**src/rtl/zxbus_int_gen.sv**
```systemverilog
`default_nettype none
// ============================================================================
// Module   : zxbus_int_gen
// Purpose  : ZX bus /INT generator. Synchronises the W5300 and SL811
//            interrupt requests and masks them with their per-source enables.
//            The result is internal_int, which feeds bit 7 of the #83AB read
//            data. A rising edge of internal_int produces one fixed-width,
//            acknowledge-terminated active-low /INT pulse. A mandatory
//            holdoff gap follows every pulse.
// Ports    : clk, rst                 - clock, async active-high reset
//            w5300_int_n, sl811_intrq - interrupt sources (async)
//            ena_w5300_int, ena_sl811_int, ena_zxbus_int - enables (async)
//            zx_m1_n, zx_iorq_n       - Z80 interrupt acknowledge (async)
//            internal_int             - masked OR of the sources
//            zx_int_n                 - /INT drive, active low
//            int_busy                 - state machine in ASSERT or HOLDOFF
// Config   : ZXBUS_INT_RETRIGGER_EN   - when defined, a source level still
//            high at the end of HOLDOFF starts another pulse.
// Revision : 1.0 - initial release
// ============================================================================
module zxbus_int_gen #(
  parameter int unsigned INT_LEN = 256,
  parameter int unsigned HOLDOFF = 1024
) (
  input  logic clk,
  input  logic rst,
  input  logic w5300_int_n,
  input  logic sl811_intrq,
  input  logic ena_w5300_int,
  input  logic ena_sl811_int,
  input  logic ena_zxbus_int,
  input  logic zx_m1_n,
  input  logic zx_iorq_n,
  output logic internal_int,
  output logic zx_int_n,
  output logic int_busy
);

  localparam logic [11:0] C_INT_LOAD  = 12'(INT_LEN - 1);
  localparam logic [11:0] C_HOLD_LOAD = 12'(HOLDOFF - 1);
  // Synchroniser bit order: {iorq_n, m1_n, ena_zx, ena_sl, ena_w, sl_irq, w_int_n}.
  // The active-low inputs reset to 1 so that they reset to the inactive level.
  localparam logic [6:0]  C_SYNC_RST  = 7'b110_0001;

  typedef enum logic [1:0] {
    ST_IDLE    = 2'd0,
    ST_ASSERT  = 2'd1,
    ST_HOLDOFF = 2'd2
  } state_t;

  logic [6:0]  sync1_d, sync1_q, sync2_d, sync2_q;
  state_t      state_d, state_q;
  logic [11:0] cnt_d, cnt_q;
  logic        zx_int_n_d, zx_int_n_q;
  logic        pending_d, pending_q;
  logic        int_prev_d, int_prev_q;
  logic        start_pulse;

  logic w5300_int_n_s, sl811_intrq_s, ena_w5300_int_s, ena_sl811_int_s;
  logic ena_zxbus_int_s, zx_m1_n_s, zx_iorq_n_s;
  logic w_req, s_req, trig, ack, retrig;

  always_comb begin
    sync1_d = {zx_iorq_n, zx_m1_n, ena_zxbus_int, ena_sl811_int,
               ena_w5300_int, sl811_intrq, w5300_int_n};
    sync2_d = sync1_q;
  end

  assign {zx_iorq_n_s, zx_m1_n_s, ena_zxbus_int_s, ena_sl811_int_s,
          ena_w5300_int_s, sl811_intrq_s, w5300_int_n_s} = sync2_q;

  assign w_req        = ~w5300_int_n_s & ena_w5300_int_s;
  assign s_req        = sl811_intrq_s & ena_sl811_int_s;
  // Built only from synchronised flops, so it cannot glitch on pin activity.
  assign internal_int = w_req | s_req;
  assign int_prev_d   = internal_int;
  assign trig         = internal_int & ~int_prev_q;
  assign ack          = ~zx_m1_n_s & ~zx_iorq_n_s;

`ifdef ZXBUS_INT_RETRIGGER_EN
  assign retrig = internal_int;
`else
  assign retrig = 1'b0;
`endif

  always_comb begin
    state_d     = state_q;
    cnt_d       = cnt_q;
    zx_int_n_d  = zx_int_n_q;
    start_pulse = 1'b0;

    unique case (state_q)
      ST_IDLE: begin
        if (ena_zxbus_int_s && (pending_q || trig)) start_pulse = 1'b1;
      end
      ST_ASSERT: begin
        // Counter expiry, acknowledge and enable drop all end the pulse the
        // same way, so they collapse into a single transition.
        if ((cnt_q == 12'd0) || ack || !ena_zxbus_int_s) begin
          state_d    = ST_HOLDOFF;
          cnt_d      = C_HOLD_LOAD;
          zx_int_n_d = 1'b1;
        end else begin
          cnt_d = cnt_q - 12'd1;
        end
      end
      ST_HOLDOFF: begin
        if (cnt_q == 12'd0) begin
          // A trig in this same cycle restarts directly without losing a cycle.
          if (ena_zxbus_int_s && (pending_q || trig || retrig)) start_pulse = 1'b1;
          else                                                  state_d = ST_IDLE;
        end else begin
          cnt_d = cnt_q - 12'd1;
        end
      end
      default: begin
        state_d    = ST_IDLE;
        zx_int_n_d = 1'b1;
      end
    endcase

    if (start_pulse) begin
      state_d    = ST_ASSERT;
      cnt_d      = C_INT_LOAD;
      zx_int_n_d = 1'b0;
    end

    // Pending records edges that arrive while a pulse or holdoff is running.
    // Further edges collapse into the same single pending pulse.
    if (!ena_zxbus_int_s || start_pulse) pending_d = 1'b0;
    else if (trig)                       pending_d = 1'b1;
    else                                 pending_d = pending_q;
  end

  always_ff @(posedge clk or posedge rst) begin
    if (rst) begin
      sync1_q    <= C_SYNC_RST;
      sync2_q    <= C_SYNC_RST;
      state_q    <= ST_IDLE;
      cnt_q      <= 12'd0;
      zx_int_n_q <= 1'b1;
      pending_q  <= 1'b0;
      int_prev_q <= 1'b0;
    end else begin
      sync1_q    <= sync1_d;
      sync2_q    <= sync2_d;
      state_q    <= state_d;
      cnt_q      <= cnt_d;
      zx_int_n_q <= zx_int_n_d;
      pending_q  <= pending_d;
      int_prev_q <= int_prev_d;
    end
  end

  assign zx_int_n = zx_int_n_q;
  assign int_busy = (state_q != ST_IDLE);

endmodule
`default_nettype wire
```
**config.mk**
```make
export PLATFORM = asap7
export DESIGN_NAME = zxbus_int_gen
export DESIGN_NICKNAME = d
export VERILOG_FILES = /design/src/rtl/zxbus_int_gen.sv
export SDC_FILE = /design/constraint.sdc
export NUM_CORES = 1
export LEC_CHECK = 0
export BUFFER_PORTS_ARGS = -buffer_cell BUFx2_ASAP7_75t_R
export CAP_MARGIN = 10
export CORE_UTILIZATION = 49
export CORNER = TC
export CTS_CLUSTER_SIZE = 30
export DETAILED_ROUTE_END_ITERATION = 10
export PLACE_DENSITY_LB_ADDON = 0.15
export SYNTH_ARGS = -nofsm -noshare
export SYNTH_HDL_FRONTEND = slang
export SYNTH_SLANG_ARGS = --single-unit
```
**constraint.sdc**
```tcl
# times in ps, capacitances in fF
create_clock -name clk -period 390 [get_ports clk]
set_input_delay 78 -clock clk [delete_from_list [all_inputs] [get_ports clk]]
set_output_delay 78 -clock clk [all_outputs]
set_load 1 [all_outputs]
```
Word level (Yosys, flattened, before mapping)
Cells that the tools add are included.

storage, ports and cells
  flip-flop bits (word level) = 31
  latch bits = 0
  bits in writable memories = 0
  memory bits (read-only) = 0
  input bits = 9
  word-level logic and storage cells = 57
  memories = 0

operators by class
  add/sub/neg operators = 1
  $mul = 0
  div/mod/pow operators = 0
  $lt $le $gt $ge = 0
  equal/unequal tests = 8
  shifts and indexed selects = 0
  multiplexer cells = 17
  bitwise logic cells = 9
  reduce and logical (&&, ||, !) cells = 15

operators by type and width
  cell                   count
  $mux 12                3
  $pmux 12 s2            1
  $logic_not 12->1       1
  $ne 3x3->1 const B     4
  $sub 12x1->12 const B  1
  $mux 2                 4
  $mux 1                 6
  $pmux 2 s3             1
  $and 1x1->1            4
  $logic_or 1x1->1       4
  $not 1->1              4
  $pmux 1 s2             2
  $reduce_and 2->1       2
  $reduce_and 4->1       1
  $reduce_bool 2->1      2
  $reduce_bool 3->1      1
  $eq 2x1->1 const B     1
  $eq 2x2->1 const B     1
  $logic_not 2->1        1
  $ne 2x1->1 const B     1
  $ne 2x2->1 const B     1
  $reduce_or 2->1        1
  $logic_and 1x1->1      1
  $logic_not 1->1        1
  $or 1x1->1             1

Longest topological paths before layout
Gate-level depths: netlist of run 1.

  depth after elaboration = 11
  mapped depth = 7
  gate-level depth less buffers = 6

Worst setup path after synthesis of run 1
No wires, ideal clock.

  path type = reg2reg
  start point = register cnt_q[1]
  end point = register cnt_q[2]
  setup time = 8.5 ps
  data arrival time = 297.7 ps
  data required time = 381.5 ps
  path slack = 83.8 ps
  stages on the path, launching flop included = 8
  path buffers = 1
  clock period less this slack = 306.2 ps
  path through = DFFASRHQNx1 AND4x2 AND5x2 OR2x6 OA211x2 BUFx6f NAND2x1 OA211x2

between the ends
  longest elaborated chain between the ends = 6
  elaborated cells between the ends (all ways) = 13
  those cells by class = add/sub: 1; eq/ne: 1; mux: 6; reduce/logical: 5

RTL lines
  element                                                                line  text
  start: declaration                                                     53    logic [11:0] cnt_d, cnt_q;
  start signal: assignment                                               148   cnt_q <= cnt_d;
  parallel branches: the longest is 6 deep, another holds $sub 12x1->12  -

Several ways; the timed one is not identified. The select of a mux whose other input is x is not followed.
A chain may end at the register's enable or synchronous reset.

Worst setup path after layout of run 1
Ends and elaborated chain as after synthesis.

==> results of run 1 <==
cell families (layout without fill, tap and decap cells):
kind of cell | Yosys count | in the layout | share of synthesized area, %
AOI/OAI and AO/OA | 37 | 37 | 19.8
buffers and inverters | 29 | 46 | 6.97
DFF | 31 | 31 | 54.0
other | 1 | 31 | 0.201
and+or+nand+nor | 42 | 42 | 19.0
synthesized netlist by cell type:
cell type                 n  area (µm²)
NOR2x1_ASAP7_75t_R        5       0.437
OA21x2_ASAP7_75t_R       10        1.02
OR2x4_ASAP7_75t_R         1       0.117
NAND2x1_ASAP7_75t_R      18        1.57
OA211x2_ASAP7_75t_R       7       0.816
OR2x6_ASAP7_75t_R         1       0.175
OAI21x1_ASAP7_75t_R       6       0.700
TIEHIx1_ASAP7_75t_R       1      0.0437
BUFx4f_ASAP7_75t_R        2       0.233
AND2x2_ASAP7_75t_R        2       0.175
OAI22x1_ASAP7_75t_R       1       0.146
OR4x1_ASAP7_75t_R         1       0.102
AND4x2_ASAP7_75t_R        3       0.350
AOI21x1_ASAP7_75t_R       2       0.233
AO221x1_ASAP7_75t_R       1       0.146
AO21x1_ASAP7_75t_R        4       0.350
AND3x1_ASAP7_75t_R        4       0.350
AO32x1_ASAP7_75t_R        1       0.117
AND5x1_ASAP7_75t_R        1       0.117
AOI211x1_ASAP7_75t_R      2       0.350
OR3x1_ASAP7_75t_R         5       0.437
DFFASRHQNx1_ASAP7_75t_R  31        11.8
AND5x2_ASAP7_75t_R        1       0.292
OA22x2_ASAP7_75t_R        3       0.437
BUFx6f_ASAP7_75t_R        1       0.146
INVx1_ASAP7_75t_R        26        1.14
worst max-delay path: stages, from the launching register on:
cell	delay (ps)
DFFASRHQNx1_ASAP7_75t_R	81
AND4x2_ASAP7_75t_R	55
AND5x2_ASAP7_75t_R	56
OR2x6_ASAP7_75t_R	30
OA211x2_ASAP7_75t_R	46
NAND2x1_ASAP7_75t_R	13
OA211x2_ASAP7_75t_R	38
metrics by stage:
step | total power [µW] | hold WS, ps
after floorplan | 242 | 46.6
after global placement | 250 | 46.7
after detailed placement | 252 | 47.5
after CTS | 301 | 21.5
after global routing | 311 | 17.4
final | 299 | 23.1
worst max-delay path by stage:
stage / start / to / slack [ps] / depth (start not counted)
final: cnt_q[1] / cnt_q[2] / 66 / 6
after global routing: cnt_q[2] / cnt_q[3] / 57 / 6
after CTS: cnt_q[1] / cnt_q[2] / 67 / 6
after detailed placement: cnt_q[1] / cnt_q[10] / 67 / 6
after global placement: cnt_q[1] / cnt_q[10] / 74 / 6
after floorplan: cnt_q[1] / cnt_q[2] / 84 / 7
sequential cells by signal, summed over array words and instances (netlist names):
register,flops
cnt_q,12
sync1_q,7
sync2_q,7
state_q,2
int_prev_q,1
pending_q,1
zx_int_n,1
metal layers:
metal | vias to the layer above | global-route usage, % | wire length, µm
M2 | 750 | 12.2 | 116
M1 | 527 | - | -
M6 | 0 | 0 | 0
M5 | 0 | 2.57 | 11
M3 | 80 | 11.3 | 164
M7 | - | 0 | 0
M4 | 14 | 2.61 | 30
cell type report:
class	count	area (µm²)
clock buffers	6	0.437
clock inverters	2	0.146
fillers	224	17.1
inverters	26	1.14
multi-input cells	79	8.44
flip-flops and latches	31	11.8
well taps	48	1.40
tie cells	31	1.36
repair buffers	12	0.889
report_power, final:
| group | switching [µW] | internal [µW] |
|---|---|---|
| sequential | 26.6 | 108 |
| combinational | 59.9 | 54.7 |
| clock | 32.3 | 17.6 |
| total | 119 | 180 |
==> impl_metrics.prom, run 1 <==
# TYPE chip_impl_metric gauge
chip_impl_metric{name="max-slew-margin-rel",unit="%"} 50.4
chip_impl_metric{name="core",unit="µm²"} 42.7
chip_impl_info{name="clock-root-buffer",value="BUFx2_ASAP7_75t_R"} 1
chip_impl_info{name="hold_start",value="w5300_int_n"} 1
chip_impl_metric{name="layout_setup_ws",unit="ps"} 65.5
chip_impl_metric{name="port_buffers",unit=""} 11
chip_impl_metric{name="die-height",unit="µm"} 8.66
chip_impl_metric{name="mean_cell_area_of_the_mapped_netlist",unit="µm²"} 0.155
chip_impl_metric{name="grt.overflow.total",unit=""} 0
chip_impl_info{name="worst_hold_path_type",value="input port to register"} 1
chip_impl_metric{name="final_slew_violations",unit=""} 0
chip_impl_metric{name="synth-seq-cells",unit=""} 31
chip_impl_metric{name="synth.lib_cells_used.distinct",unit=""} 26
chip_impl_metric{name="clkTransAtPathRegs",unit="ps"} 30
chip_impl_metric{name="clock_latency_late_sink",unit="ps"} 51
chip_impl_metric{name="ios",unit=""} 12
chip_impl_metric{name="number_of_cells_in_the_design_after_placement",unit=""} 227
chip_impl_info{name="critical_path.startpoint_type",value="register"} 1
chip_impl_metric{name="globalRouteTotalUtil",unit="%"} 5.83
chip_impl_metric{name="half_perimeter_wire_length_after_detailed_placement",unit="µm"} 246
chip_impl_metric{name="die_area",unit="µm²"} 75.0
chip_impl_info{name="tritoncts_clock_tree",value="built"} 1
chip_impl_metric{name="first_global_vias",unit=""} 1264
chip_impl_metric{name="cts_setup_buffers",unit=""} 0
chip_impl_metric{name="clock_sink_count",unit=""} 31
chip_impl_metric{name="crit_required",unit="ps"} 437
chip_impl_metric{name="report.final.hold_viol_count",unit=""} 0
chip_impl_metric{name="r2r_slack",unit="ps"} 66
chip_impl_metric{name="wl_per_cell",unit="µm"} 1.37
chip_impl_metric{name="synth-warning-count",unit=""} 1
chip_impl_metric{name="area_delta_synth_final",unit="%"} 17.5
chip_impl_metric{name="setup-tns-final",unit="ps"} 0
chip_impl_metric{name="postPlaceCellArea",unit="µm²"} 25.0
chip_impl_metric{name="initial_drc_count",unit=""} 44
chip_impl_metric{name="timing.reg2reg.worst_path_depth",unit=""} 6
chip_impl_metric{name="ctsLongestPathBuffers",unit=""} 2
chip_impl_metric{name="routed_via_density",unit=""} 5.83
chip_impl_info{name="crit_type",value="register to register"} 1
chip_impl_metric{name="worstMarginPinSlew",unit="ps"} 159
chip_impl_metric{name="cellLeakagePower",unit="µW"} 0.0150
chip_impl_info{name="crit-reg2reg-launch",value="cnt_q[1]"} 1
chip_impl_info{name="grt_setup_unrepaired",value="no"} 1
chip_impl_metric{name="drc_errors",unit=""} 0
chip_impl_metric{name="detail_route.wirelength",unit="µm"} 322
chip_impl_metric{name="synthesis.area",unit="µm²"} 21.8
chip_impl_info{name="hold_path_end",value="sync1_q[0]"} 1
chip_impl_metric{name="diode_insertion_count_for_antenna_repair",unit=""} 0
chip_impl_metric{name="p_per_area",unit="nW/µm²"} 11700
chip_impl_metric{name="cts_hold_buffers",unit=""} 0
chip_impl_metric{name="final_net_count",unit=""} 195
chip_impl_metric{name="vias_post_dr",unit=""} 1371
chip_impl_info{name="layout_common_cells",value="31 x DFFASRHQNx1_ASAP7_75t_R, 31 x TIEHIx1_ASAP7_75t_R, 26 x INVx1_ASAP7_75t_R"} 1
chip_impl_metric{name="drive_above_1_share",unit="%"} 25.7
chip_impl_metric{name="finish.instance_area",unit="µm²"} 25.6
chip_impl_metric{name="period_needed",unit="ps"} 324
chip_impl_metric{name="post_cts.resized_instances",unit=""} 0
chip_impl_metric{name="drv_cap",unit=""} 0
chip_impl_metric{name="finalSetupViolCount",unit=""} 0
chip_impl_metric{name="worst-endpoint-arrival",unit="ps"} 371
chip_impl_metric{name="wire_length_of_the_first_global_routing_pass",unit="µm"} 543
chip_impl_metric{name="worst_ir_drop_vdd",unit="V"} 0.00189
chip_impl_metric{name="gp_congestion",unit=""} 0.509
chip_impl_metric{name="register_area_share_after_synthesis",unit="%"} 54.0
chip_impl_metric{name="critical_path.max_fanout",unit=""} 9
chip_impl_metric{name="worst_hold_path.num_cells",unit=""} 1
chip_impl_metric{name="postLayoutCoreUtil",unit="%"} 59.9
chip_impl_metric{name="clock-skew-final",unit="ps"} 4.25
chip_impl_info{name="worst_reg2reg_path_endpoint",value="cnt_q[2]"} 1
chip_impl_metric{name="dp_slack",unit="ps"} 67.2
chip_impl_info{name="type_of_destination_of_the_critical_path",value="register"} 1
chip_impl_metric{name="fp-row-count",unit=""} 24
chip_impl_metric{name="cts-htree-levels",unit=""} 2
chip_impl_metric{name="detail-route-antenna-nets",unit=""} 0
chip_impl_metric{name="instances_no_fill",unit=""} 235
chip_impl_metric{name="post-route-period-util",unit="%"} 83.2
chip_impl_metric{name="numCtsBuffers",unit=""} 5
chip_impl_info{name="status",value="finished clean"} 1
chip_impl_metric{name="die-width",unit="µm"} 8.66
chip_impl_metric{name="synth_cells",unit=""} 140
chip_impl_metric{name="start_util",unit="%"} 51.0
chip_impl_metric{name="fmax",unit="MHz"} 3080
chip_impl_metric{name="dr.pass1.iters",unit=""} 2
chip_impl_metric{name="grt_max_degree",unit=""} 18
Power figures use the tool's default switching activity.
==> inputs of run 2 (changes only) <==
- ABC_AREA: not set -> 1
- clock period: 390 -> 280 ps (I/O delays scaled with it)
==> impl_metrics.prom, run 2 <==
# TYPE chip_impl_metric gauge
chip_impl_info{name="largest-register",value="cnt_q"} 1
chip_impl_metric{name="core",unit="µm²"} 45.9
chip_impl_metric{name="worstMarginPinSlew",unit="ps"} 151
chip_impl_metric{name="die-width",unit="µm"} 8.88
chip_impl_metric{name="cts-htree-levels",unit=""} 2
chip_impl_info{name="hold_path_end",value="sync1_q[2]"} 1
chip_impl_metric{name="synth-warning-count",unit=""} 1
chip_impl_metric{name="routed_via_density",unit=""} 5.03
chip_impl_metric{name="start_util",unit="%"} 50.5
chip_impl_info{name="crit-reg2reg-launch",value="cnt_q[5]"} 1
chip_impl_metric{name="timing.hold.ws",unit="ps"} 14.9
chip_impl_metric{name="synthesis.area",unit="µm²"} 23.2
chip_impl_metric{name="clock_sink_count",unit=""} 31
chip_impl_metric{name="drc_errors",unit=""} 0
chip_impl_metric{name="setup-tns-final",unit="ps"} 0
chip_impl_metric{name="flip_flop_count_of_the_largest_register_after_layout",unit=""} 12
chip_impl_info{name="layout_common_cells",value="31 x DFFASRHQNx1_ASAP7_75t_R, 31 x TIEHIx1_ASAP7_75t_R, 30 x INVx1_ASAP7_75t_R"} 1
chip_impl_metric{name="drive_above_1_share",unit="%"} 33.2
chip_impl_metric{name="critical_path.max_fanout",unit=""} 7
chip_impl_metric{name="dr.pass1.iters",unit=""} 2
chip_impl_metric{name="gp_congestion",unit=""} 0.510
chip_impl_metric{name="initial_drc_count",unit=""} 23
chip_impl_metric{name="ctsLongestPathBuffers",unit=""} 2
chip_impl_metric{name="wire_length_of_the_first_global_routing_pass",unit="µm"} 575
chip_impl_metric{name="synth-async-reset-ratio",unit="%"} 100
chip_impl_info{name="hold_start",value="ena_w5300_int"} 1
chip_impl_metric{name="globalRouteTotalUtil",unit="%"} 5.92
chip_impl_metric{name="detail-route-antenna-nets",unit=""} 0
chip_impl_metric{name="first_global_vias",unit=""} 1335
chip_impl_info{name="dominantRegCellSynth",value="DFFASRHQNx1_ASAP7_75t_R"} 1
chip_impl_metric{name="diode_insertion_count_for_antenna_repair",unit=""} 0
chip_impl_info{name="critical_path.startpoint_type",value="register"} 1
chip_impl_info{name="most_common_library_cells_after_synthesis",value="31 x DFFASRHQNx1_ASAP7_75t_R, 30 x INVx1_ASAP7_75t_R, 25 x NAND2x1_ASAP7_75t_R, 18 x OAI21x1_ASAP7_75t_R, 9 x NAND2x2_ASAP7_75t_R"} 1
chip_impl_metric{name="area_delta_synth_final",unit="%"} 29.2
chip_impl_info{name="reg_top3",value="cnt_q x12, sync1_q x7, sync2_q x7"} 1
chip_impl_metric{name="die_area",unit="µm²"} 78.8
chip_impl_metric{name="finalSetupViolCount",unit=""} 0
chip_impl_metric{name="cellLeakagePower",unit="µW"} 0.0191
chip_impl_info{name="status",value="finished clean"} 1
chip_impl_metric{name="grt_max_degree",unit=""} 17
chip_impl_info{name="crit_type",value="register to register"} 1
chip_impl_metric{name="final_net_count",unit=""} 234
chip_impl_metric{name="synth_cells",unit=""} 147
chip_impl_metric{name="half_perimeter_wire_length_after_detailed_placement",unit="µm"} 254
chip_impl_metric{name="register_area_share_after_synthesis",unit="%"} 50.7
chip_impl_info{name="tritoncts_clock_tree",value="built"} 1
chip_impl_info{name="synth_top_area_cell",value="DFFASRHQNx1_ASAP7_75t_R"} 1
chip_impl_metric{name="synth-seq-cells",unit=""} 31
chip_impl_metric{name="max-slew-margin-rel",unit="%"} 52.9
chip_impl_metric{name="port_buffers",unit=""} 11
chip_impl_metric{name="ios",unit=""} 12
chip_impl_metric{name="timing.reg2reg.worst_path_depth",unit=""} 8
chip_impl_metric{name="synth.lib_cells_used.distinct",unit=""} 20
chip_impl_metric{name="wl_per_cell",unit="µm"} 1.22
chip_impl_metric{name="fmax",unit="MHz"} 3710
chip_impl_metric{name="numCtsBuffers",unit=""} 5
chip_impl_metric{name="worst-endpoint-arrival",unit="ps"} 304
chip_impl_metric{name="detail_route.wirelength",unit="µm"} 338
chip_impl_metric{name="clkTransAtPathRegs",unit="ps"} 35
chip_impl_metric{name="fp-row-count",unit=""} 25
chip_impl_metric{name="drv_cap",unit=""} 0
chip_impl_metric{name="period_needed",unit="ps"} 269
chip_impl_info{name="worst_reg2reg_path_endpoint",value="cnt_q[2]"} 1
chip_impl_info{name="type_of_destination_of_the_critical_path",value="register"} 1
chip_impl_metric{name="final_slew_violations",unit=""} 0
chip_impl_metric{name="report.final.hold_viol_count",unit=""} 0
chip_impl_metric{name="post-route-period-util",unit="%"} 96.2
chip_impl_metric{name="synthDominantCellAreaShare",unit="%"} 50.7
chip_impl_metric{name="clock_latency_late_sink",unit="ps"} 53
chip_impl_metric{name="worst_hold_path.num_cells",unit=""} 2
chip_impl_metric{name="final.fill_count",unit=""} 240
chip_impl_metric{name="p_per_area",unit="nW/µm²"} 19600
chip_impl_metric{name="vias_post_dr",unit=""} 1387
chip_impl_metric{name="clock-skew-final",unit="ps"} 5.84
chip_impl_metric{name="crit_required",unit="ps"} 315
chip_impl_info{name="cell_with_the_most_instances_after_synthesis",value="DFFASRHQNx1_ASAP7_75t_R"} 1
chip_impl_metric{name="mean_cell_area_of_the_mapped_netlist",unit="µm²"} 0.158
chip_impl_metric{name="worst_ir_drop_vdd",unit="V"} 0.00488
chip_impl_metric{name="r2r_slack",unit="ps"} 11
chip_impl_metric{name="grt.overflow.total",unit=""} 0
chip_impl_info{name="netlist_top_cells_area",value="DFFASRHQNx1_ASAP7_75t_R 51%, NAND2x1_ASAP7_75t_R 9.4%, OAI21x1_ASAP7_75t_R 9.1%"} 1
chip_impl_metric{name="die-height",unit="µm"} 8.88
chip_impl_info{name="clock-root-buffer",value="BUFx2_ASAP7_75t_R"} 1
chip_impl_info{name="worst_hold_path_type",value="input port to register"} 1
run 2: what timing repair did:
item,4_1_cts,5_1_grt
pin swaps,2,6
gates cloned,1,0
hold buffers,7,0
gates resized for setup,1,0
hold endpoints to repair,7,0
endpoints found under the setup margin,1,6
setup buffers,1,8
run 2: how the worst max path moves through the flow:
stage	startpoint	end	slack [ps]	cells after the start
global placement	cnt_q[1]	cnt_q[1]	10	8
floorplan	cnt_q[0]	cnt_q[1]	-0.3	8
CTS	cnt_q[6]	cnt_q[2]	0.9	8
global route	cnt_q[5]	cnt_q[2]	-0.7	8
detailed placement	cnt_q[1]	cnt_q[2]	3	8
finish	cnt_q[5]	cnt_q[2]	11	8
run 2: critical path, cell delays in order (launching register included):
cell and delay, ps:
DFFASRHQNx1_ASAP7_75t_R 70, NAND2x1_ASAP7_75t_R 28, NOR2x2_ASAP7_75t_R 25, NAND2x2_ASAP7_75t_R 19, OAI21x1_ASAP7_75t_R 15, NAND2x2_ASAP7_75t_R 27, AND2x6_ASAP7_75t_R 34, NAND2x1_ASAP7_75t_R 15
NAND2x2_ASAP7_75t_R 14
run 2: cell type report:
class	count	area [µm²]	area share (%)
multi-input combinational	85	10.1	33.7
timing repair buffer	41	3.32	11.1
clock buffer	5	0.365	1.22
tap	50	1.46	4.87
sequential	31	11.8	39.2
tie	31	1.36	4.53
clock inverter	3	0.292	0.974
inverter	30	1.31	4.38
run 2: report_power, final:
part,switching [µW],internal [µW],total [µW]
clock,52.3,24.6,76.8
sequential,25.4,158,184
combinational,183,144,327
total,261,327,588
run 2: metal layers:
metal	share of wire [%]	wire, µm	up-vias	GRT usage (%)
M3	53	180	41	12.0
M1	-	-	564	-
M7	0	0	-	0
M6	0	0	0	0
M2	38	129	773	12.6
M5	2.4	8	0	1.83
M4	5.6	19	9	2.59
run 2: metrics by stage:
| step | power (µW) | cell area [µm²] | worst slack [ps] | instances | utilization (%) |
|---|---|---|---|---|---|
| after floorplan | 447 | 24.6 | -0.281 | 177 | - |
| after global placement | 487 | 27.8 | 10.4 | 251 | 60.6 |
| after detailed placement | 493 | 27.8 | 2.66 | 251 | 60.6 |
| after CTS | 577 | 29.2 | 0.898 | 268 | 63.7 |
| after global routing | 614 | 29.9 | -0.740 | 276 | 65.2 |
| final | 588 | 29.9 | 10.5 | 276 | 65.2 |
run 2: cell families (layout without fill, tap and decap cells):
group | count (synthesis) | count (layout) | share of synthesized area, %
and+or+nand+nor | 49 | 50 | 22.6
DFF | 31 | 31 | 50.7
buffers and inverters | 31 | 79 | 6.79
AOI/OAI and AO/OA | 25 | 25 | 12.8
xor gates and xnor gates | 10 | 10 | 6.92
other | 1 | 31 | 0.189
==> inputs of run 3 (changes only) <==
- SETUP_SLACK_MARGIN: not set -> 30.0
==> impl_metrics.prom, run 3 (synthesized netlist as in run 2, its figures left out) <==
# TYPE chip_impl_metric gauge
chip_impl_info{name="status",value="finished clean"} 1
chip_impl_metric{name="diode_insertion_count_for_antenna_repair",unit=""} 0
chip_impl_info{name="critical_path.startpoint_type",value="register"} 1
chip_impl_metric{name="flip_flop_count_of_the_largest_register_after_layout",unit=""} 12
chip_impl_info{name="top_signal_layer_used",value="M5"} 1
chip_impl_metric{name="p_int",unit="µW"} 354
chip_impl_info{name="worst_hold_path_type",value="input port to register"} 1
chip_impl_info{name="crit_type",value="register to register"} 1
chip_impl_metric{name="max-slew-margin-rel",unit="%"} 60.2
chip_impl_metric{name="instances_no_fill",unit=""} 287
chip_impl_metric{name="routed_via_density",unit=""} 5.02
chip_impl_info{name="layout.cells.most_common",value="BUFx3_ASAP7_75t_R"} 1
chip_impl_info{name="worst_reg2reg_path_endpoint",value="cnt_q[1]"} 1
chip_impl_info{name="hold_start",value="ena_w5300_int"} 1
chip_impl_metric{name="globalRouteTotalUtil",unit="%"} 6.45
chip_impl_metric{name="fp-row-count",unit=""} 25
chip_impl_metric{name="clock-skew-final",unit="ps"} 4.63
chip_impl_metric{name="fmax",unit="MHz"} 3740
chip_impl_metric{name="multi_input_comb_area",unit="µm²"} 10.3
chip_impl_info{name="crit-reg2reg-launch",value="cnt_q[5]"} 1
chip_impl_metric{name="start_util",unit="%"} 50.5
chip_impl_metric{name="gp_congestion",unit=""} 0.514
chip_impl_metric{name="r2r_slack",unit="ps"} 13
chip_impl_info{name="grt_setup_unrepaired",value="yes"} 1
chip_impl_metric{name="grt.overflow.total",unit=""} 0
chip_impl_metric{name="timing.reg2reg.worst_path_depth",unit=""} 8
chip_impl_metric{name="crit_required",unit="ps"} 316
chip_impl_metric{name="timing.hold.ws",unit="ps"} 14.0
chip_impl_metric{name="clock_sink_count",unit=""} 31
chip_impl_info{name="tritoncts_clock_tree",value="built"} 1
chip_impl_metric{name="worst-endpoint-arrival",unit="ps"} 304
chip_impl_metric{name="ctsLongestPathBuffers",unit=""} 2
chip_impl_metric{name="report.final.hold_viol_count",unit=""} 0
chip_impl_metric{name="period_needed",unit="ps"} 267
chip_impl_metric{name="worst_ir_drop_vdd",unit="V"} 0.00494
chip_impl_metric{name="die_area",unit="µm²"} 78.8
chip_impl_metric{name="cellLeakagePower",unit="µW"} 0.0216
chip_impl_info{name="reg_top3",value="cnt_q x12, sync1_q x7, sync2_q x7"} 1
chip_impl_info{name="clock-root-buffer",value="BUFx2_ASAP7_75t_R"} 1
chip_impl_metric{name="half_perimeter_wire_length_after_detailed_placement",unit="µm"} 257
chip_impl_metric{name="core",unit="µm²"} 45.9
chip_impl_metric{name="initial_drc_count",unit=""} 27
chip_impl_metric{name="wl_per_cell",unit="µm"} 1.26
chip_impl_metric{name="power.total",unit="µW"} 627
chip_impl_metric{name="ios",unit=""} 12
chip_impl_metric{name="worst_hold_path.num_cells",unit=""} 2
chip_impl_metric{name="drive_above_1_share",unit="%"} 38.0
chip_impl_metric{name="final.fill_count",unit=""} 237
chip_impl_metric{name="final-seq-area",unit="µm²"} 11.8
chip_impl_metric{name="final_net_count",unit=""} 245
chip_impl_metric{name="detail_route.wirelength.m2",unit="µm"} 131
chip_impl_metric{name="switching_share",unit="%"} 43.6
chip_impl_metric{name="die-width",unit="µm"} 8.88
chip_impl_metric{name="worstMarginPinSlew",unit="ps"} 127
chip_impl_metric{name="area_delta_synth_final",unit="%"} 35.2
chip_impl_metric{name="cts-htree-levels",unit=""} 2
chip_impl_metric{name="wire_length_of_the_first_global_routing_pass",unit="µm"} 622
chip_impl_metric{name="m3WireLength",unit="µm"} 194
chip_impl_metric{name="clock_latency_late_sink",unit="ps"} 53
chip_impl_metric{name="number_of_cells_in_the_design_after_placement",unit=""} 254
chip_impl_info{name="hold_path_end",value="sync1_q[2]"} 1
chip_impl_metric{name="numCtsBuffers",unit=""} 5
chip_impl_metric{name="dp_slack",unit="ps"} 8.34
chip_impl_metric{name="p_per_area",unit="nW/µm²"} 20000
chip_impl_metric{name="grt_max_degree",unit=""} 14
chip_impl_metric{name="layout_setup_ws",unit="ps"} 12.5
chip_impl_metric{name="finalSetupViolCount",unit=""} 0
chip_impl_metric{name="critical_path.max_fanout",unit=""} 7
chip_impl_metric{name="total_switching_power",unit="µW"} 273
chip_impl_metric{name="final_slew_violations",unit=""} 0
chip_impl_info{name="layout_common_cells",value="32 x BUFx3_ASAP7_75t_R, 31 x DFFASRHQNx1_ASAP7_75t_R, 31 x TIEHIx1_ASAP7_75t_R"} 1
chip_impl_info{name="type_of_destination_of_the_critical_path",value="register"} 1
chip_impl_metric{name="power.clock.fraction",unit="%"} 12.4
chip_impl_metric{name="seqPwrFrac",unit="%"} 29.2
chip_impl_metric{name="p_comb_share",unit="%"} 58.4
chip_impl_metric{name="clkTransAtPathRegs",unit="ps"} 36
chip_impl_info{name="largest-register",value="cnt_q"} 1
chip_impl_metric{name="drv_cap",unit=""} 0
chip_impl_metric{name="drc_errors",unit=""} 0
chip_impl_metric{name="die-height",unit="µm"} 8.88
chip_impl_metric{name="post-route-period-util",unit="%"} 95.5
chip_impl_metric{name="first_global_vias",unit=""} 1396
chip_impl_metric{name="vias_post_dr",unit=""} 1440
chip_impl_metric{name="port_buffers",unit=""} 11
chip_impl_metric{name="detail-route-antenna-nets",unit=""} 0
chip_impl_metric{name="detailroute.wirelength.m4",unit="µm"} 22
chip_impl_metric{name="dr.pass1.iters",unit=""} 3
chip_impl_metric{name="detail_route.wirelength",unit="µm"} 361
-- run 3: cell count changes in the layout (fill, tap and decap cells not counted), sizes merged --
cell  change
BUF      +11
-- run 3: critical path: stages (launching register included) --
cell	delay [ps]
DFFASRHQNx1_ASAP7_75t_R	70
NAND2x1_ASAP7_75t_R	29
NOR2x2_ASAP7_75t_R	24
NAND2x2_ASAP7_75t_R	21
OAI21x1_ASAP7_75t_R	16
NAND2x2_ASAP7_75t_R	26
AND2x6_ASAP7_75t_R	34
NAND2x1_ASAP7_75t_R	15
NAND2x2_ASAP7_75t_R	13
-- run 3: timing repair --
item,4_1_cts,5_1_grt
hold endpoints to repair,7,0
cloned,1,0
resized for setup,9,2
pin swaps,10,2
hold buffers,7,0
setup buffers,12,5
setup endpoints to repair,13,16
-- run 3: how the worst max path moves through the flow --
stage,start,to,cells after the start
6_report,cnt_q[5],cnt_q[1],8
3_5_place_dp,cnt_q[0],cnt_q[1],8
2_1_floorplan,cnt_q[0],cnt_q[1],8
4_1_cts,cnt_q[1],cnt_q[5],8
3_3_place_gp,cnt_q[1],cnt_q[2],8
5_1_grt,cnt_q[5],cnt_q[1],8
-- run 3: power by group through the flow --
stage                     clock (µW)  combinational (µW)  sequential [µW]
after global placement             0                 306              187
after floorplan                    0                 251              196
after global routing            82.9                 383              185
after detailed placement           0                 311              188
final                           77.9                 366              183
after CTS                       79.0                 352              183
-- run 3: layout make-up --
| cell class | instances | area share (%) |
|---|---|---|
| flip-flops and latches | 31 | 37.5 |
| multi-input cells | 85 | 32.8 |
| repair buffers | 52 | 14.3 |
| well taps | 50 | 4.65 |
| inverters | 30 | 4.37 |
| tie cells | 31 | 4.33 |
| clock buffers | 5 | 1.16 |
| clock inverters | 3 | 0.931 |
-- run 3: per-layer routing --
layer  track usage (%)  vias to the layer above
M7                   0                        -
M6                   0                        0
M5                2.55                        0
M4                2.48                        9
M3                13.4                       50
M2                13.0                      795
M1                   -                      586
-- run 3: metrics by stage --
step | util (%) | TNS (ps) | area [µm²]
2_1_floorplan | - | -1.39 | 24.6
3_3_place_gp | 61.2 | 0 | 28.1
3_5_place_dp | 61.2 | 0 | 28.1
4_1_cts | 67.1 | 0 | 30.8
5_1_grt | 68.2 | 0 | 31.3
6_report | 68.2 | 0 | 31.3
